--- src/rtl/cpu_pkg.sv ---
// cpu_pkg: datapath-wide constants shared by the MIPS datapath blocks.
`default_nettype none

package cpu_pkg;

    localparam int DATA_W       = 32;
    localparam int BRANCH_SHIFT = 2;

endpackage

`default_nettype wire

--- src/rtl/shl_const.sv ---
// ----------------------------------------------------------------------------
// shl_const: combinational constant left shifter; with SHIFT_REGISTER_OVF_EN
// defined it also reports whether any set bit was shifted out. Rev 1.0
// ----------------------------------------------------------------------------
`default_nettype none

module shl_const
    import cpu_pkg::*;
#(
    parameter int WIDTH = DATA_W,
    parameter int SHIFT = BRANCH_SHIFT
) (
    input  logic [WIDTH-1:0] data_i,
`ifdef SHIFT_REGISTER_OVF_EN
    output logic             lost_o,
`endif
    output logic [WIDTH-1:0] data_o
);

    assign data_o = data_i << SHIFT;

`ifdef SHIFT_REGISTER_OVF_EN
    generate
        if (SHIFT == 0) begin : g_no_lost
            assign lost_o = 1'b0;
        end else begin : g_lost
            assign lost_o = |data_i[WIDTH-1:WIDTH-SHIFT];
        end
    endgenerate
`endif

endmodule

`default_nettype wire

--- src/rtl/shift_register.sv ---
// ----------------------------------------------------------------------------
// shift_register: registered constant left shifter (dataOut = dataIn << SHIFT,
// one-cycle latency). Optional ovf flag under SHIFT_REGISTER_OVF_EN. Rev 1.0
// ----------------------------------------------------------------------------
`default_nettype none

module shift_register
    import cpu_pkg::*;
#(
    parameter int WIDTH = DATA_W,
    parameter int SHIFT = BRANCH_SHIFT
) (
    input  logic             CLK,
    input  logic             nRST,
    input  logic [WIDTH-1:0] dataIn,
`ifdef SHIFT_REGISTER_OVF_EN
    output logic             ovf,
`endif
    output logic [WIDTH-1:0] dataOut
);

    logic [WIDTH-1:0] dataOut_d;
    logic [WIDTH-1:0] dataOut_q;

`ifdef SHIFT_REGISTER_OVF_EN
    logic ovf_d;
    logic ovf_q;
`endif

    shl_const #(
        .WIDTH (WIDTH),
        .SHIFT (SHIFT)
    ) u_shl (
        .data_i (dataIn),
`ifdef SHIFT_REGISTER_OVF_EN
        .lost_o (ovf_d),
`endif
        .data_o (dataOut_d)
    );

    // Reset branch ignores dataIn entirely, so unknowns cannot leak out
    always_ff @(posedge CLK) begin
        if (!nRST) begin
            dataOut_q <= '0;
        end else begin
            dataOut_q <= dataOut_d;
        end
    end

    assign dataOut = dataOut_q;

`ifdef SHIFT_REGISTER_OVF_EN
    always_ff @(posedge CLK) begin
        if (!nRST) begin
            ovf_q <= 1'b0;
        end else begin
            ovf_q <= ovf_d;
        end
    end

    assign ovf = ovf_q;
`endif

endmodule

`default_nettype wire

--- config.mk ---
export PLATFORM = ihp-sg13g2
export DESIGN_NAME = shift_register
export DESIGN_NICKNAME = d
export VERILOG_FILES = /design/src/rtl/cpu_pkg.sv /design/src/rtl/shl_const.sv /design/src/rtl/shift_register.sv
export SDC_FILE = /design/constraint.sdc
export NUM_CORES = 1
export LEC_CHECK = 0
export ABC_AREA = 1
export BUFFER_PORTS_ARGS = -buffer_cell sg13g2_buf_1
export CAP_MARGIN = 10
export CORE_MARGIN = 24
export CORE_UTILIZATION = 40
export DETAILED_ROUTE_END_ITERATION = 8
export GPL_TIMING_DRIVEN = 0
export PLACE_DENSITY = 0.76
export SLEW_MARGIN = 20
export SYNTH_ARGS = -nofsm -noshare
export SYNTH_HDL_FRONTEND = slang
export SYNTH_SLANG_ARGS = --single-unit
--- constraint.sdc ---
create_clock -name CLK -period 0.8 [get_ports CLK]
set_input_delay 0.04 -clock CLK [delete_from_list [all_inputs] [get_ports CLK]]
set_output_delay 0.04 -clock CLK [all_outputs]
set_load 0.1 [all_outputs]
--- ihp-sg13g2_excerpts/config.mk ---
# From ihp-sg13g2/config.mk (excerpt)
# The design's config.mk overrides what is set with ?=.
export DONT_USE_CELLS += \
sg13g2_lgcp_1 \
sg13g2_sighold \
sg13g2_slgcp_1 \
sg13g2_dfrbp_2
export CORE_MARGIN ?= 17.5
export PLACE_DENSITY ?= 0.65
export MIN_ROUTING_LAYER    ?= Metal2
export MAX_ROUTING_LAYER    ?= Metal5
--- ihp-sg13g2_excerpts/tech.lef ---
# From ihp-sg13g2/lef/sg13g2_tech.lef (excerpt)
LAYER Metal2
  TYPE ROUTING ;
  DIRECTION VERTICAL ;
  PITCH 0.48 ;
  WIDTH 0.20 ;
END Metal2
LAYER Metal3
  TYPE ROUTING ;
  DIRECTION HORIZONTAL ;
  PITCH 0.42 ;
  WIDTH 0.20 ;
END Metal3
LAYER Metal4
  TYPE ROUTING ;
  DIRECTION VERTICAL ;
  PITCH 0.48 ;
  WIDTH 0.20 ;
END Metal4
LAYER Metal5
  TYPE ROUTING ;
  DIRECTION HORIZONTAL ;
  PITCH 0.42 ;
  WIDTH 0.20 ;
END Metal5
# From ihp-sg13g2/lef/sg13g2_stdcell.lef (excerpt)
SITE CoreSite
  CLASS CORE ;
  SIZE 0.48 BY 3.78 ;
END CoreSite
--- ihp-sg13g2_excerpts/setRC.tcl ---
# From ihp-sg13g2/setRC.tcl (excerpt)
# Resistance in kohm and capacitance in pF, per um of wire. Final timing uses extracted values instead.
set_layer_rc -layer Metal2 -resistance 2.53519E-03 -capacitance 1.69121E-04
set_layer_rc -layer Metal3 -resistance 1.54329E-03 -capacitance 1.82832E-04
set_layer_rc -layer Metal4 -resistance 6.31424E-04 -capacitance 1.66454E-04
set_layer_rc -layer Metal5 -resistance 6.84051E-04 -capacitance 8.57431E-05
set_wire_rc -signal -resistance 2.07259E-03 -capacitance 1.73072E-04
set_wire_rc -clock -resistance 2.48603E-03 -capacitance 1.44812E-04
--- ihp-sg13g2_excerpts/cells.lib ---
/* Parts of the Liberty data used for synthesis and timing (excerpt, values as in the source). It
   holds, for a selection of cell families, the type with the most instances after synthesis of the
   first run. Some cells of the worst setup path after layout of the first run are included. Some of
   that path's arcs have their delay table, in full. Other cells, attributes and tables are omitted.
   */
/* ihp-sg13g2/lib/sg13g2_stdcell_typ_1p20V_25C.lib */
library (sg13g2_stdcell_typ_1p20V_25C) {
  delay_model : table_lookup;
  capacitive_load_unit (1,pf);
  leakage_power_unit : "1pW";
  time_unit : "1ns";
  voltage_unit : "1V";
  input_threshold_pct_fall : 50;
  input_threshold_pct_rise : 50;
  nom_temperature : 25;
  nom_voltage : 1.2;
  output_threshold_pct_fall : 50;
  output_threshold_pct_rise : 50;
  slew_lower_threshold_pct_fall : 20;
  slew_lower_threshold_pct_rise : 20;
  slew_upper_threshold_pct_fall : 80;
  slew_upper_threshold_pct_rise : 80;
  operating_conditions (sg13g2_stdcell_typ_1p20V_25C) {
    process : 1;
    temperature : 25;
    voltage : 1.2;
  }
  lu_table_template (TIMING_DELAY_7x7ds1) {
    variable_1 : input_net_transition;
    variable_2 : total_output_net_capacitance;
  }
  cell (sg13g2_dfrbpq_1) {
    area : 48.9888;
    cell_leakage_power : 510.516;
    pin (Q) {
      direction : "output";
      function : "IQ";
      max_capacitance : 0.3;
    }
    pin (CLK) {
      direction : "input";
      capacitance : 0.00276968;
      rise_capacitance : 0.00296935;
      fall_capacitance : 0.00253673;
    }
    pin (D) {
      direction : "input";
      capacitance : 0.00141962;
      rise_capacitance : 0.00140953;
      fall_capacitance : 0.00142972;
    }
    pin (RESET_B) {
      direction : "input";
      capacitance : 0.00508666;
      rise_capacitance : 0.00509659;
      fall_capacitance : 0.00507838;
    }
    ff (IQ,IQN) {
      clear : "RESET_B'";
      clocked_on : "CLK";
      next_state : "D";
    }
  }
  cell (sg13g2_dlygate4sd3_1) {
    area : 16.3296;
    pin (X) {
      direction : "output";
      function : "A";
      max_capacitance : 0.3;
      timing () {
        related_pin : "A";
        timing_sense : positive_unate;
        timing_type : combinational;
        cell_fall (TIMING_DELAY_7x7ds1) {
          index_1 ("0.0186, 0.0966, 0.174, 0.3294, 0.6408, 1.263, 2.5074");
          index_2 ("0.001, 0.0234, 0.039, 0.0648, 0.108, 0.18, 0.3");
          values ( \
            "0.35893, 0.437052, 0.476526, 0.536837, 0.634141, 0.794506, 1.061", \
            "0.402075, 0.480173, 0.51913, 0.579847, 0.677245, 0.837373, 1.10383", \
            "0.438218, 0.516379, 0.555918, 0.616099, 0.71346, 0.873871, 1.14025", \
            "0.499116, 0.577275, 0.61644, 0.677031, 0.774362, 0.93469, 1.20117", \
            "0.593103, 0.671387, 0.710501, 0.770994, 0.868489, 1.02876, 1.29527", \
            "0.727564, 0.805561, 0.84478, 0.905353, 1.00285, 1.16316, 1.42966", \
            "0.90967, 0.988401, 1.02775, 1.08858, 1.18601, 1.34632, 1.61288" \
          );
        }
      }
    }
    pin (A) {
      direction : "input";
      capacitance : 0.00150175;
      rise_capacitance : 0.00148316;
      fall_capacitance : 0.00152035;
    }
  }
  cell (sg13g2_inv_1) {
    area : 5.4432;
    cell_leakage_power : 63.0032;
    pin (Y) {
      direction : "output";
      function : "!(A)";
      max_capacitance : 0.3;
    }
    pin (A) {
      direction : "input";
      capacitance : 0.00286745;
      rise_capacitance : 0.0029192;
      fall_capacitance : 0.00281571;
    }
  }
  cell (sg13g2_nand2_1) {
    area : 7.2576;
    cell_leakage_power : 81.2456;
    pin (Y) {
      direction : "output";
      function : "!(A*B)";
      max_capacitance : 0.3;
    }
    pin (A) {
      direction : "input";
      capacitance : 0.00288593;
      rise_capacitance : 0.00292764;
      fall_capacitance : 0.00284422;
    }
    pin (B) {
      direction : "input";
      capacitance : 0.00297812;
      rise_capacitance : 0.00309603;
      fall_capacitance : 0.0028602;
    }
  }
  cell (sg13g2_nand2_2) {
    area : 10.8864;
    pin (Y) {
      direction : "output";
      function : "!(A*B)";
      max_capacitance : 0.6;
      timing () {
        related_pin : "B";
        timing_sense : negative_unate;
        timing_type : combinational;
        cell_rise (TIMING_DELAY_7x7ds1) {
          index_1 ("0.0186, 0.0966, 0.174, 0.3294, 0.6408, 1.263, 2.5074");
          index_2 ("0.001, 0.0468, 0.078, 0.1296, 0.216, 0.36, 0.6");
          values ( \
            "0.0246127, 0.0903247, 0.133784, 0.205462, 0.325464, 0.525477, 0.858124", \
            "0.0487727, 0.133504, 0.17829, 0.250165, 0.370137, 0.570481, 0.902809", \
            "0.0611994, 0.168046, 0.21761, 0.292105, 0.412426, 0.612261, 0.945095", \
            "0.0776601, 0.22231, 0.28416, 0.370306, 0.49817, 0.700453, 1.03333", \
            "0.0970966, 0.301209, 0.384331, 0.496352, 0.649772, 0.871069, 1.21215", \
            "0.117837, 0.402762, 0.52099, 0.672913, 0.87744, 1.15228, 1.53852", \
            "0.135257, 0.528177, 0.697817, 0.918504, 1.20165, 1.57283, 2.06489" \
          );
        }
      }
    }
    pin (A) {
      direction : "input";
      capacitance : 0.00559162;
      rise_capacitance : 0.00568422;
      fall_capacitance : 0.00549903;
    }
    pin (B) {
      direction : "input";
      capacitance : 0.00571313;
      rise_capacitance : 0.00595231;
      fall_capacitance : 0.00547395;
    }
  }
}
# Word level (Yosys, flattened, before mapping)
# Cells that the tools add are included.
dict set report totals {
  wordCells 2
  input_bits 34
  regBits 32
}

# Longest topological paths before layout
# Gate-level depths: netlist of the first run.
dict set report logic_depth {
  depth_word 0
  mapped_depth 3
}

# Hierarchy
# Synthesis of the first run repeated with hierarchy kept, for this count alone.
dict set report unflattened {
  cells_unflattened 134
  area_unflattened_um2 2565.6
}
# module cells_each n_inst area_each_um2 seq_area_each_um2
set by_module_without_submodules {}
lappend by_module_without_submodules {shift_register 101 1 2326.1 1567.6}
lappend by_module_without_submodules {shl_const 33 1 239.5 0.0}

# Least setup slack after synthesis of the first run
# OpenSTA, ideal clock, no wires.
dict set report synth_path {
  path_kind {flip-flop to output port}
  startpoint {register dataOut_q[10] (netlist: dataOut[10])}
  endpoint {output port dataOut[10]}
  arrival_ns 0.425
  stages_incl_launch_ff 1
  slack_ns 0.335
  required_time_ns 0.760
  n_path_buf 0
  path_cell_list {dfrbpq_1}
}
# item line_no
set synth_rtl {}
lappend synth_rtl {{start: declaration} shift_register.sv:23} ;# logic [WIDTH-1:0] dataOut_q;
lappend synth_rtl {{start signal: assignment} shift_register.sv:46} ;# dataOut_q <= dataOut_d;
lappend synth_rtl {{end: declaration} shift_register.sv:19} ;# output logic [WIDTH-1:0] dataOut
# No word-level cell between the ends.

# Final worst setup path of the first run
dict set report layout_path {
  startpoint {input port dataIn[9]}
  endpoint {register dataOut_q[11] (netlist: dataOut[11])}
}
# item line_no
set layout_rtl {}
lappend layout_rtl {{start: declaration} shift_register.sv:15} ;# input logic [WIDTH-1:0] dataIn,
# No word-level cell between the ends.

# The excerpt's cells in the synthesized netlist of the first run
# cell n area_um2
set synth_cell_usage {}
lappend synth_cell_usage {dfrbpq_1 30 1469.7}
lappend synth_cell_usage {inv_1 30 163.3}
lappend synth_cell_usage {nand2_1 29 210.5}
lappend synth_cell_usage {nand2_2 1 10.9}
lappend synth_cell_usage {{types not in the excerpt (4)} 7 99.8}
lappend synth_cell_usage {total 97 1954.1}

# Cell delays on the worst setup path of the routed design of the first run
# Extracted parasitics: loads include the wires, and delays are computed at the effective capacitance, not at the whole load.
dict set report layout_path_start {
  path_kind {input port to flip-flop}
  port_arrival_ns 0.0400
}
# cell pins edges wire_delay_in_ns input_slew_ns load_pF arc_delay_ns t_out_ns
set layout_path_arcs {}
lappend layout_path_arcs {dlygate4sd3_1 {A -> X} {fall -> fall} 0.0000 0.0001 0.0119 0.3865 0.4265}
lappend layout_path_arcs {nand2_2 {B -> Y} {fall -> rise} 0.0002 0.0634 0.0066 0.0478 0.4745}
lappend layout_path_arcs {inv_1 {A -> Y} {rise -> fall} 0.0001 0.0347 0.0030 0.0291 0.5037}
lappend layout_path_arcs {dlygate4sd3_1 {A -> X} {fall -> fall} 0.0000 0.0187 0.0016 0.3612 0.8649}
dict set report layout_capture {
  arrival_ns 0.8649
  required_time_ns 0.8917
  slack_ns 0.0268
}

==> summary.txt, run 1 <==
Clock tree
  • Setup bufs post-CTS: 0
  • Clock-pin slew of the registers on the worst-case setup and hold paths: approximately 40 ps
  • Clock tree root driver cell: buf_4
  • Number of levels in the clock H-tree: 3
  • Clock tree from TritonCTS: done
  • Sink Count: 30
  • Bufs on Longest Clock Path: 2
  • Number of buffers created by CTS: 9

Detailed routing
  • Mean number of vias per cell: 3.85
  • Residual DRC count: 0
  • Overall routed net length: 5040 um
  • Total number of vias: between 900 and 1000
  • Avg WL per Cell: around 22 um
  • DR pass1 iterations: 4
  • Remaining antenna violation count after routing: 0
  • First-iteration detailed-routing DRC count: 29

Setup path
  • Worst setup endpoint: dataOut[11]
  • Largest stage delay on the critical path: 390 ps
  • Source of the critical timing path: dataIn[9]
  • Critical path capture point type: register
  • Arrival time of the worst setup path: 860 ps
  • Endpoint required time on the critical path: 890 ps
  • Critical path start-end classification: in2reg
  • Kind of start point of the critical path: input port
  • Slowest stage cell, crit path: dlygate4sd3_1
  • Series of cell instances along the critical path: dlygate4sd3_1 > nand2_2 > inv_1 > dlygate4sd3_1
  • Top cell by count, worst path: dlygate4sd3_1
  • Worst-path maximum fanout: 1
  • Stages on the worst setup path: 4
  • Category of cells accounting for the largest share of critical-path delay: buffers and inverters
  • Number of buffers and inverters on the critical path: 3

Timing
  • Peak clock frequency supported by timing: 1290 MHz
  • Number of max-fanout violations in the final report: 0
  • Worst-Margin Slew: 427 ps
  • Final cycle utilization of the critical path: 0.966
  • Unrepaired setup endpoints after global routing: false
  • Setup tns final: 0 ps
  • Relative slew margins: 0.830
  • Final critical delay including setup and external delays: 773 ps
  • Count of pins over their slew limit: 0
  • Number of hold-slack violations in the final timing report: 0
  • Setup-violating endpoint count in the final report: 0

Synth
  • Compound-gate portion of the synthesized area: 0
  • Mux cell area share after synthesis: 0
  • Synthesized-area fraction occupied by xor and xnor cells: 0
  • Count of distinct cell types in the synthesized netlist: 8
  • Post-Synthesis Cells: 97
  • Simple-Gate Fraction of Synth Area: 0.113
  • Avg Synthesized Cell Area: just over 20 um^2
  • Syn. warnings: 1
  • Area share of the leading cell type in the synthesized netlist: 0.752
  • Largest area contributor in the netlist: dfrbpq_1
  • Post-synth top flop: dfrbpq_1
  • Portion of the post-synthesis area used by sequential elements: 0.752
  • Dominant combinational cell family by area after synthesis: buffers and inverters
  • Post-synth design cell area: 1950 um^2
  • Leading cell types by count after synthesis: dfrbpq_1 (30), inv_1 (30), nand2_1 (29), buf_8 (3), buf_1 (2)
  • Flip-flop and latch count after synthesis: 30
  • Ranking of synthesized cells by area: dfrbpq_1 (75%), nand2_1 (11%), inv_1 (8.4%)

Power and ir drop
  • Combinational fraction of design power: 0.163
  • Power density cells: a little over 1000 nW/um^2
  • Share of total power in the clock network: 0.220
  • Net switching power: 727 uW
  • Leakage: 0.0946 uW
  • Internal Power: 2700 uW
  • Max rail drop VDD: approximately 9.3 mV
  • Final total power: approximately 3400 uW
  • Relative contribution of sequential cells to total power: 0.616
  • Switching fraction of total power: 0.212

Floorplan
  • Die boundary height: around 120 um
  • Core area: 4470 um^2
  • I/O Pins: 66
  • Number of tap cells added at floorplan: 0
  • DIE WIDTH: 118 um
  • Starting density of the core: 0.437
  • Area of the die: approximately 14000 um^2
  • Row Count: 17

Placed design
  • Final estimated routing congestion in global placement: roughly 0.55
  • Number of placed cells counting well taps: 190
  • Total of buffers placed on input and output ports: 60

Cells and area
  • Final nets: 268
  • Largest register FFs: 30
  • Area growth syn-to-layout: 72.7%
  • Number of cells in the finished layout apart from fillers: 234
  • # fillers: 202
  • Share of layout cells above drive strength 1: 0.162
  • Inserted Diodes: 0

Global routing
  • First-pass GRT wire length: 7370 um
  • Residual overflow from global routing: 0
  • Largest net degree at the start of global routing: 9
  • GRT Resource Usage Total: 0.0528
  • Via count of the first global-routing pass: just under 1000
  • Antenna violations before repair: 0

Min path
  • Hold Path Class: in2reg

Outcome
  • Run status: complete, no violations

Flow run
  • Count of maximum capacitance violations: 0
==> area by class of cell <==
class                   count  area [um^2]  area share
tie cells                  32          232      0.0688
multi-input cells          30          225      0.0667
repair buffers             96         1060       0.313
inverters                  30          163      0.0484
flip-flops and latches     30         1470       0.435
clock inverters             2         10.9     0.00323
clock buffers               9          131      0.0387
plain buffers               5         85.3      0.0253
==> worst min-delay path by stage <==
stage / endpoint / depth (start not counted) / start / slack (ps)
final: dataOut[12] / 4 / nRST / 120
after global routing: dataOut[23] / 4 / nRST / 130
after CTS: dataOut[12] / 4 / nRST / 120
after detailed placement: dataOut[28] / 3 / dataIn[26] / 190
after global placement: dataOut[28] / 3 / dataIn[26] / 180
after floorplan: dataOut[28] / 2 / dataIn[26] / 110
==> metrics by stage <==
step	cell area [um^2]	setup slack [ps]	util	hold slack (ps)
after floorplan	2170	335	-	113
after global placement	2610	250	0.583	179
after detailed placement	2630	239	0.588	185
after CTS	3340	0.707	0.747	117
after global routing	3370	0.536	0.755	127
final	3370	26.8	0.755	125
==> power groups by stage <==
stage | clock network [uW] | registers [uW] | logic (uW)
floorplan | 0 | 2390 | 83.1
global placement | 0 | 2130 | 429
detailed placement | 0 | 2130 | 437
CTS | 768 | 2110 | 540
global route | 847 | 2110 | 591
finish | 754 | 2110 | 560
==> cell usage in the layout, fill, tap and decap left out <==
| cell | instances |
|---|---|
| buf_1 | 39 |
| buf_2 | 24 |
| buf_4 | 9 |
| buf_8 | 3 |
| dfrbpq_1 | 30 |
| dlygate4sd3_1 | 35 |
| inv_1 | 32 |
| nand2_1 | 28 |
| nand2_2 | 2 |
| tiehi | 30 |
| tielo | 2 |
==> repair_timing <==
action / CTS / global route
resized for setup: 0 / 25
endpoints found under the setup margin: 0 / 26
hold endpoints to repair: 30 / 0
hold buffers: 35 / 0
==> routing by layer <==
layer / global-route usage / wire length (um)
Metal2: 0.156 / 3220
Metal5: 0 / 0
Metal4: 0 / 36
Metal3: 0.0666 / 1780
==> kinds of logic (layout without fill, tap and decap cells) <==
family / after synthesis / in the layout
buf+inv: 35 / 142
flops: 30 / 30
other cells: 2 / 32
simple gates: 30 / 30
(Power assumes the default switching activity.)
==> inputs of run 2 (changes only) <==
--- a/constraint.sdc
+++ b/constraint.sdc
@@ -3,2 +3,2 @@
 set_output_delay 0.04 -clock CLK [all_outputs]
-set_load 0.1 [all_outputs]
+set_load 0.005 [all_outputs]
==> run 2 against run 1 <==
Clock-buffer cell count unchanged. Final cell count did not move. Global-route usage unchanged. Worst hold slack gained 1.3 ps. Sequential share of layout area rose by 0.57 points. Power down 8.6%. Sequential power about the same. Clock power decreased by 0.7%. Utilization is 0.97 points lower. Critical path type unchanged. Cell area down 1.3%. Die area is the same.
==> summary.txt, run 2 (synthesis results as in run 1) <==
Outcome
  • Run status: complete, no violations

Global routing
  • GRT Resource Usage Total: 0.0528 (unchanged)
  • Via count of the first global-routing pass: 970 (unchanged)
  • First-pass GRT wire length: 7370 um (unchanged)
  • Antenna violations before repair: 0 (unchanged)
  • Residual overflow from global routing: 0 (unchanged)
  • Largest net degree at the start of global routing: 9 (unchanged)

Timing
  • Worst-Margin Slew: 157 ps (-269 ps)
  • Setup tns final: 0 ps (unchanged)
  • Number of max-fanout violations in the final report: 0 (unchanged)
  • Peak clock frequency supported by timing: 1290 MHz (-0.12%)
  • Number of hold-slack violations in the final timing report: 0 (unchanged)
  • Unrepaired setup endpoints after global routing: false
  • Final cycle utilization of the critical path: 0.968 (+0.00120)
  • Relative slew margins: 0.937 (+0.107)
  • Setup-violating endpoint count in the final report: 0 (unchanged)
  • Count of pins over their slew limit: 0 (unchanged)
  • Final critical delay including setup and external delays: 774 ps (+0.964 ps)

Power and ir drop
  • Max rail drop VDD: 8.91 mV (-4.2%)
  • Relative contribution of sequential cells to total power: 0.674 (+0.058)
  • Combinational fraction of design power: 0.087 (-0.076)
  • Switching fraction of total power: 0.142 (-0.0699)
  • Leakage: 0.0962 uW (+1.7%)
  • Internal Power: 2680 uW (-0.53%)
  • Share of total power in the clock network: 0.239 (+0.019)
  • Net switching power: 446 uW (-39%)
  • Power density cells: 939 nW/um^2 (-7.4%)

Clock tree
  • Number of buffers created by CTS: 9 (unchanged)
  • Sink Count: 30 (unchanged)
  • Clock tree from TritonCTS: done
  • Clock-pin slew of the registers on the worst-case setup and hold paths: 40 ps (about the same)
  • Number of levels in the clock H-tree: 3 (unchanged)
  • Clock tree root driver cell: buf_4
  • Bufs on Longest Clock Path: 2 (unchanged)

Floorplan
  • Core area: 4470 um^2 (unchanged)
  • DIE WIDTH: 118 um (unchanged)
  • Area of the die: 13900 um^2 (unchanged)
  • Starting density of the core: 0.437 (unchanged)
  • Die boundary height: 118 um (unchanged)
  • I/O Pins: 66 (unchanged)
  • Row Count: 17 (unchanged)
  • Number of tap cells added at floorplan: 0 (unchanged)

Detailed routing
  • Total number of vias: 887 (-1.7%)
  • Remaining antenna violation count after routing: 0 (unchanged)
  • DR pass1 iterations: 4 (unchanged)
  • First-iteration detailed-routing DRC count: 41 (+41%)
  • Mean number of vias per cell: 3.79 (-1.7%)
  • Avg WL per Cell: 21.1 um (-2.1%)
  • Residual DRC count: 0 (unchanged)
  • Overall routed net length: 4930 um (-2.1%)

Setup path
  • Largest stage delay on the critical path: 390 ps (about the same)
  • Worst-path maximum fanout: 1 (unchanged)
  • Critical path capture point type: register
  • Critical path start-end classification: in2reg
  • Top cell by count, worst path: dlygate4sd3_1
  • Source of the critical timing path: dataIn[9]
  • Stages on the worst setup path: 4 (unchanged)
  • Series of cell instances along the critical path: dlygate4sd3_1 > nand2_2 > inv_1 > dlygate4sd3_1
  • Slowest stage cell, crit path: dlygate4sd3_1
  • Worst setup endpoint: dataOut[11]
  • Number of buffers and inverters on the critical path: 3 (unchanged)
  • Category of cells accounting for the largest share of critical-path delay: buffers and inverters
  • Arrival time of the worst setup path: 860 ps (about the same)
  • Endpoint required time on the critical path: 890 ps (about the same)
  • Kind of start point of the critical path: input port

Placed design
  • Final estimated routing congestion in global placement: 0.549 (unchanged)
  • Total of buffers placed on input and output ports: 60 (unchanged)

Cells and area
  • Largest register FFs: 30 (unchanged)
  • Fraction of the core area covered by cells at the end of the flow: 0.745 (-0.00974)
  • Final nets: 268 (unchanged)
  • Inserted Diodes: 0 (unchanged)
  • Share of layout cells above drive strength 1: 0.0598 (-0.103)
  • # fillers: 204 (+0.99%)
  • Leading cell types in the layout, fill and taps excluded: buf_1 (63), dlygate4sd3_1 (35), inv_1 (32)
  • Commonest non-fill, non-tap cell in the layout: buf_1
  • Area growth syn-to-layout: 70.5%

Min path
  • Hold Path Class: in2reg
  • Number of cells traversed by the worst hold path: 4 (unchanged)

Flow run
  • Count of maximum capacitance violations: 0 (unchanged)
run 2: metrics by stage:
step                      std cells  instance area, um^2  hold slack [ps]  power (uW)  setup WS (ps)
after CTS                       236                 3340              117        3140           13.4
after global routing            234                 3330              127        3260           10.8
after global placement          187                 2610              179        2280            496
after detailed placement        190                 2630              185        2290            315
after floorplan                 127                 2170              113        2200            521
final                           234                 3330              126        3130           25.9
run 2: worst min path at each step:
stage                     from     endpoint  slack, ps
finish                    nRST  dataOut[12]        130
global route              nRST  dataOut[23]        130
CTS                       nRST  dataOut[12]        120
detailed placement  dataIn[26]  dataOut[28]        190
global placement    dataIn[26]  dataOut[28]        180
floorplan           dataIn[26]  dataOut[28]        110
run 2: cell type report:
cell class / count / area [um^2] / share of cell area
sequential: 30 / 1470 / 0.441
timing repair buffer: 96 / 1010 / 0.304
tie: 32 / 232 / 0.0697
multi-input combinational: 30 / 225 / 0.0675
inverter: 30 / 163 / 0.0490
clock buffer: 9 / 131 / 0.0392
buffer: 5 / 85.3 / 0.0256
clock inverter: 2 / 10.9 / 0.00327
run 2: layer usage:
layer	wire [um]	GRT usage	up-vias
Metal1	-	-	529
Metal2	3130	0.156	350
Metal3	1780	0.0666	8
Metal4	24	0	0
Metal5	0	0	-
run 2: tightest hold or removal path, cell delays in order:
cell     delay (ps)
buf_8            60
buf_1           120
nand2_1          50
inv_1            30
run 2: power by group through the flow:
stage               clock network [uW]  registers, uW  logic, uW
floorplan                            0           2130       66.0
global placement                     0           2130        155
detailed placement                   0           2130        163
CTS                                768           2110        266
global route                       843           2110        302
finish                             749           2110        271
run 2: timing repair:
action / CTS / global route
endpoints found under the hold margin: 30 / 0
setup buffers: 0 / 0
resized for setup: 0 / 1
setup endpoints to repair: 0 / 2
hold buffers: 35 / 0
==> inputs of run 3 (changes only) <==
- ABC_CLOCK_PERIOD_IN_PS: unset -> 800
- PLACE_DENSITY: 0.76 -> 0.82
==> run 3 against run 2 <==
Sequential power hardly changed. Clock power about the same. Global-route usage is 0.058 points higher. Clock-buffer cell count unchanged. Sequential cell count is the same. Sequential share of layout area rose by 0.27 points. Final cell count decreased by 0.85%. Combinational power is 2% lower. Power is essentially flat. Critical endpoint is now dataOut[18].
==> summary.txt, run 3 (synthesis results as in run 1) <==
Clock tree
  • Clock tree from TritonCTS: done
  • Number of buffers created by CTS: 9 (unchanged)
  • Clock-pin slew of the registers on the worst-case setup and hold paths: 40 ps (about the same)
  • Bufs on Longest Clock Path: 2 (unchanged)
  • Sink Count: 30 (unchanged)
  • Clock tree root driver cell: buf_4
  • Setup bufs post-CTS: 0 (unchanged)
  • Number of levels in the clock H-tree: 3 (unchanged)

Timing
  • Worst-Margin Slew: 166 ps (+8.20 ps)
  • Number of hold-slack violations in the final timing report: 0 (unchanged)
  • Unrepaired setup endpoints after global routing: false
  • Final critical delay including setup and external delays: 749 ps (-24.8 ps)
  • Setup tns final: 0 ps (unchanged)
  • Fin Hold WS: 129 ps (+2.84 ps)
  • Setup-violating endpoint count in the final report: 0 (unchanged)
  • Count of pins over their slew limit: 0 (unchanged)
  • Worst Slack Setup Final: 50.6 ps (+24.8 ps)
  • Peak clock frequency supported by timing: 1330 MHz (+3.3%)
  • Number of max-fanout violations in the final report: 0 (unchanged)
  • Final cycle utilization of the critical path: 0.937 (-0.0310)
  • Relative slew margins: 0.934 (-0.00327)

Floorplan
  • Row Count: 17 (unchanged)
  • Core area: 4470 um^2 (unchanged)
  • Starting density of the core: 0.437 (unchanged)
  • Number of tap cells added at floorplan: 0 (unchanged)
  • DIE WIDTH: 118 um (unchanged)
  • Area of the die: 13900 um^2 (unchanged)
  • Die boundary height: 118 um (unchanged)
  • I/O Pins: 66 (unchanged)

Power and ir drop
  • Net switching power: 446 uW (+0.12%)
  • Max rail drop VDD: 13.9 mV (+56%)
  • Final total power: 3130 uW (about the same)
  • Share of total power in the clock network: 0.240 (about the same)
  • Internal Power: 2680 uW (about the same)
  • Power density cells: 944 nW/um^2 (+0.54%)
  • Switching fraction of total power: 0.143 (+0.000266)
  • Relative contribution of sequential cells to total power: 0.675 (about the same)
  • Combinational fraction of design power: 0.085 (-0.002)
  • Leakage: 0.100 uW (+4.4%)

Setup path
  • Kind of start point of the critical path: input port
  • Arrival time of the worst setup path: 850 ps (about the same)
  • Series of cell instances along the critical path: dlygate4sd3_1 > nand2_1 > inv_1 > dlygate4sd3_1
  • Worst-path maximum fanout: 1 (unchanged)
  • Slowest stage cell, crit path: dlygate4sd3_1
  • Critical path capture point type: register
  • Largest stage delay on the critical path: 370 ps (-20 ps)
  • Category of cells accounting for the largest share of critical-path delay: buffers and inverters
  • Top cell by count, worst path: dlygate4sd3_1
  • Critical path start-end classification: in2reg
  • Number of buffers and inverters on the critical path: 3 (unchanged)
  • Endpoint required time on the critical path: 900 ps (about the same)

Placed design
  • HPWL Detailed: around 3700 um
  • Post-place setup slack: 299 ps (-15.5 ps)
  • Final estimated routing congestion in global placement: 0.544 (-0.95%)
  • Total of buffers placed on input and output ports: 60 (unchanged)
  • Area post-placement: 2630 um^2 (unchanged)

Detailed routing
  • Sum of Metal4 wire segment lengths after detailed routing: 79 um (+230%)
  • Overall routed net length: 4920 um (-0.34%)
  • Avg WL per Cell: 21.2 um (+0.51%)
  • Residual DRC count: 0 (unchanged)
  • Remaining antenna violation count after routing: 0 (unchanged)
  • Mean number of vias per cell: 3.80 (+0.18%)
  • DR pass1 iterations: 4 (unchanged)
  • Metal2 WL: 2980 um (-4.9%)
  • Wire length on Metal3: 1860 um (+4.6%)
  • First-iteration detailed-routing DRC count: 63 (+54%)
  • Total number of vias: 881 (-0.68%)

Global routing
  • Residual overflow from global routing: 0 (unchanged)
  • Antenna violations before repair: 0 (unchanged)
  • First-pass GRT wire length: 7420 um (+0.79%)
  • Via count of the first global-routing pass: 958 (-1.2%)
  • GRT Resource Usage Total: 0.0534 (+0.000585)
  • Largest net degree at the start of global routing: 9 (unchanged)

Flow run
  • Count of maximum capacitance violations: 0 (unchanged)

Cells and area
  • Final nets: 266 (-0.75%)
  • Share of layout cells above drive strength 1: 0.0560 (-0.00379)
  • Non-Filler Cell Area, Final: 3310 um^2 (-0.60%)
  • Largest register FFs: 30 (unchanged)
  • Commonest non-fill, non-tap cell in the layout: buf_1
  • Area growth syn-to-layout: 69.5%
  • Leading cell types in the layout, fill and taps excluded: buf_1 (61), dlygate4sd3_1 (34), inv_1 (32)
  • Inserted Diodes: 0 (unchanged)

Min path
  • Hold Path Class: in2reg

Outcome
  • Run status: complete, no violations
## run 3: cell count changes in the layout (fill, tap and decap cells not counted)
cell / delta
nand2_2: -1
dlygate4sd3_1: -1
dlygate4sd2_1: +1
nand2_1: +1
buf_1: -2
## run 3: final timing paths
kind | from | to | slack (ps) | depth (start not counted)
hold / removal | nRST | dataOut[24] | 130 | 4
setup / recovery | dataIn[16] | dataOut[18] | 50 | 4
## run 3: area by class of cell
cell class,instances,area [um^2]
Fill cell,183,1160
Timing Repair Buffer,94,998
Clock buffer,9,131
Clock inverter,2,10.9
Tie cell,32,232
Buffer,5,85.3
Multi-Input combinational cell,30,221
Sequential cell,30,1470
Inverter,30,163
## run 3: layer usage
layer,vias to the layer above,GRT usage,share of wire
Metal5,-,0,0
Metal4,0,0,0.016
Metal3,12,0.0678,0.38
Metal2,348,0.157,0.61
Metal1,521,-,-
## run 3: metrics by stage
step           std cells  utilization
2_1_floorplan        127            -
3_3_place_gp         187        0.583
3_5_place_dp         190        0.588
4_1_cts              236        0.747
5_1_grt              232        0.740
6_report             232        0.740
## run 3: power groups by stage
stage / clock network (uW) / logic (uW) / registers [uW]
after floorplan: 0 / 66.0 / 2130
after global placement: 0 / 155 / 2130
after detailed placement: 0 / 164 / 2130
after CTS: 780 / 268 / 2110
after global routing: 851 / 300 / 2110
final: 751 / 266 / 2110
## run 3: timing repair
item,in CTS,in global routing
setup endpoints to repair,0,4
endpoints found under the hold margin,30,0
resized for setup,0,1
hold buffers,35,0
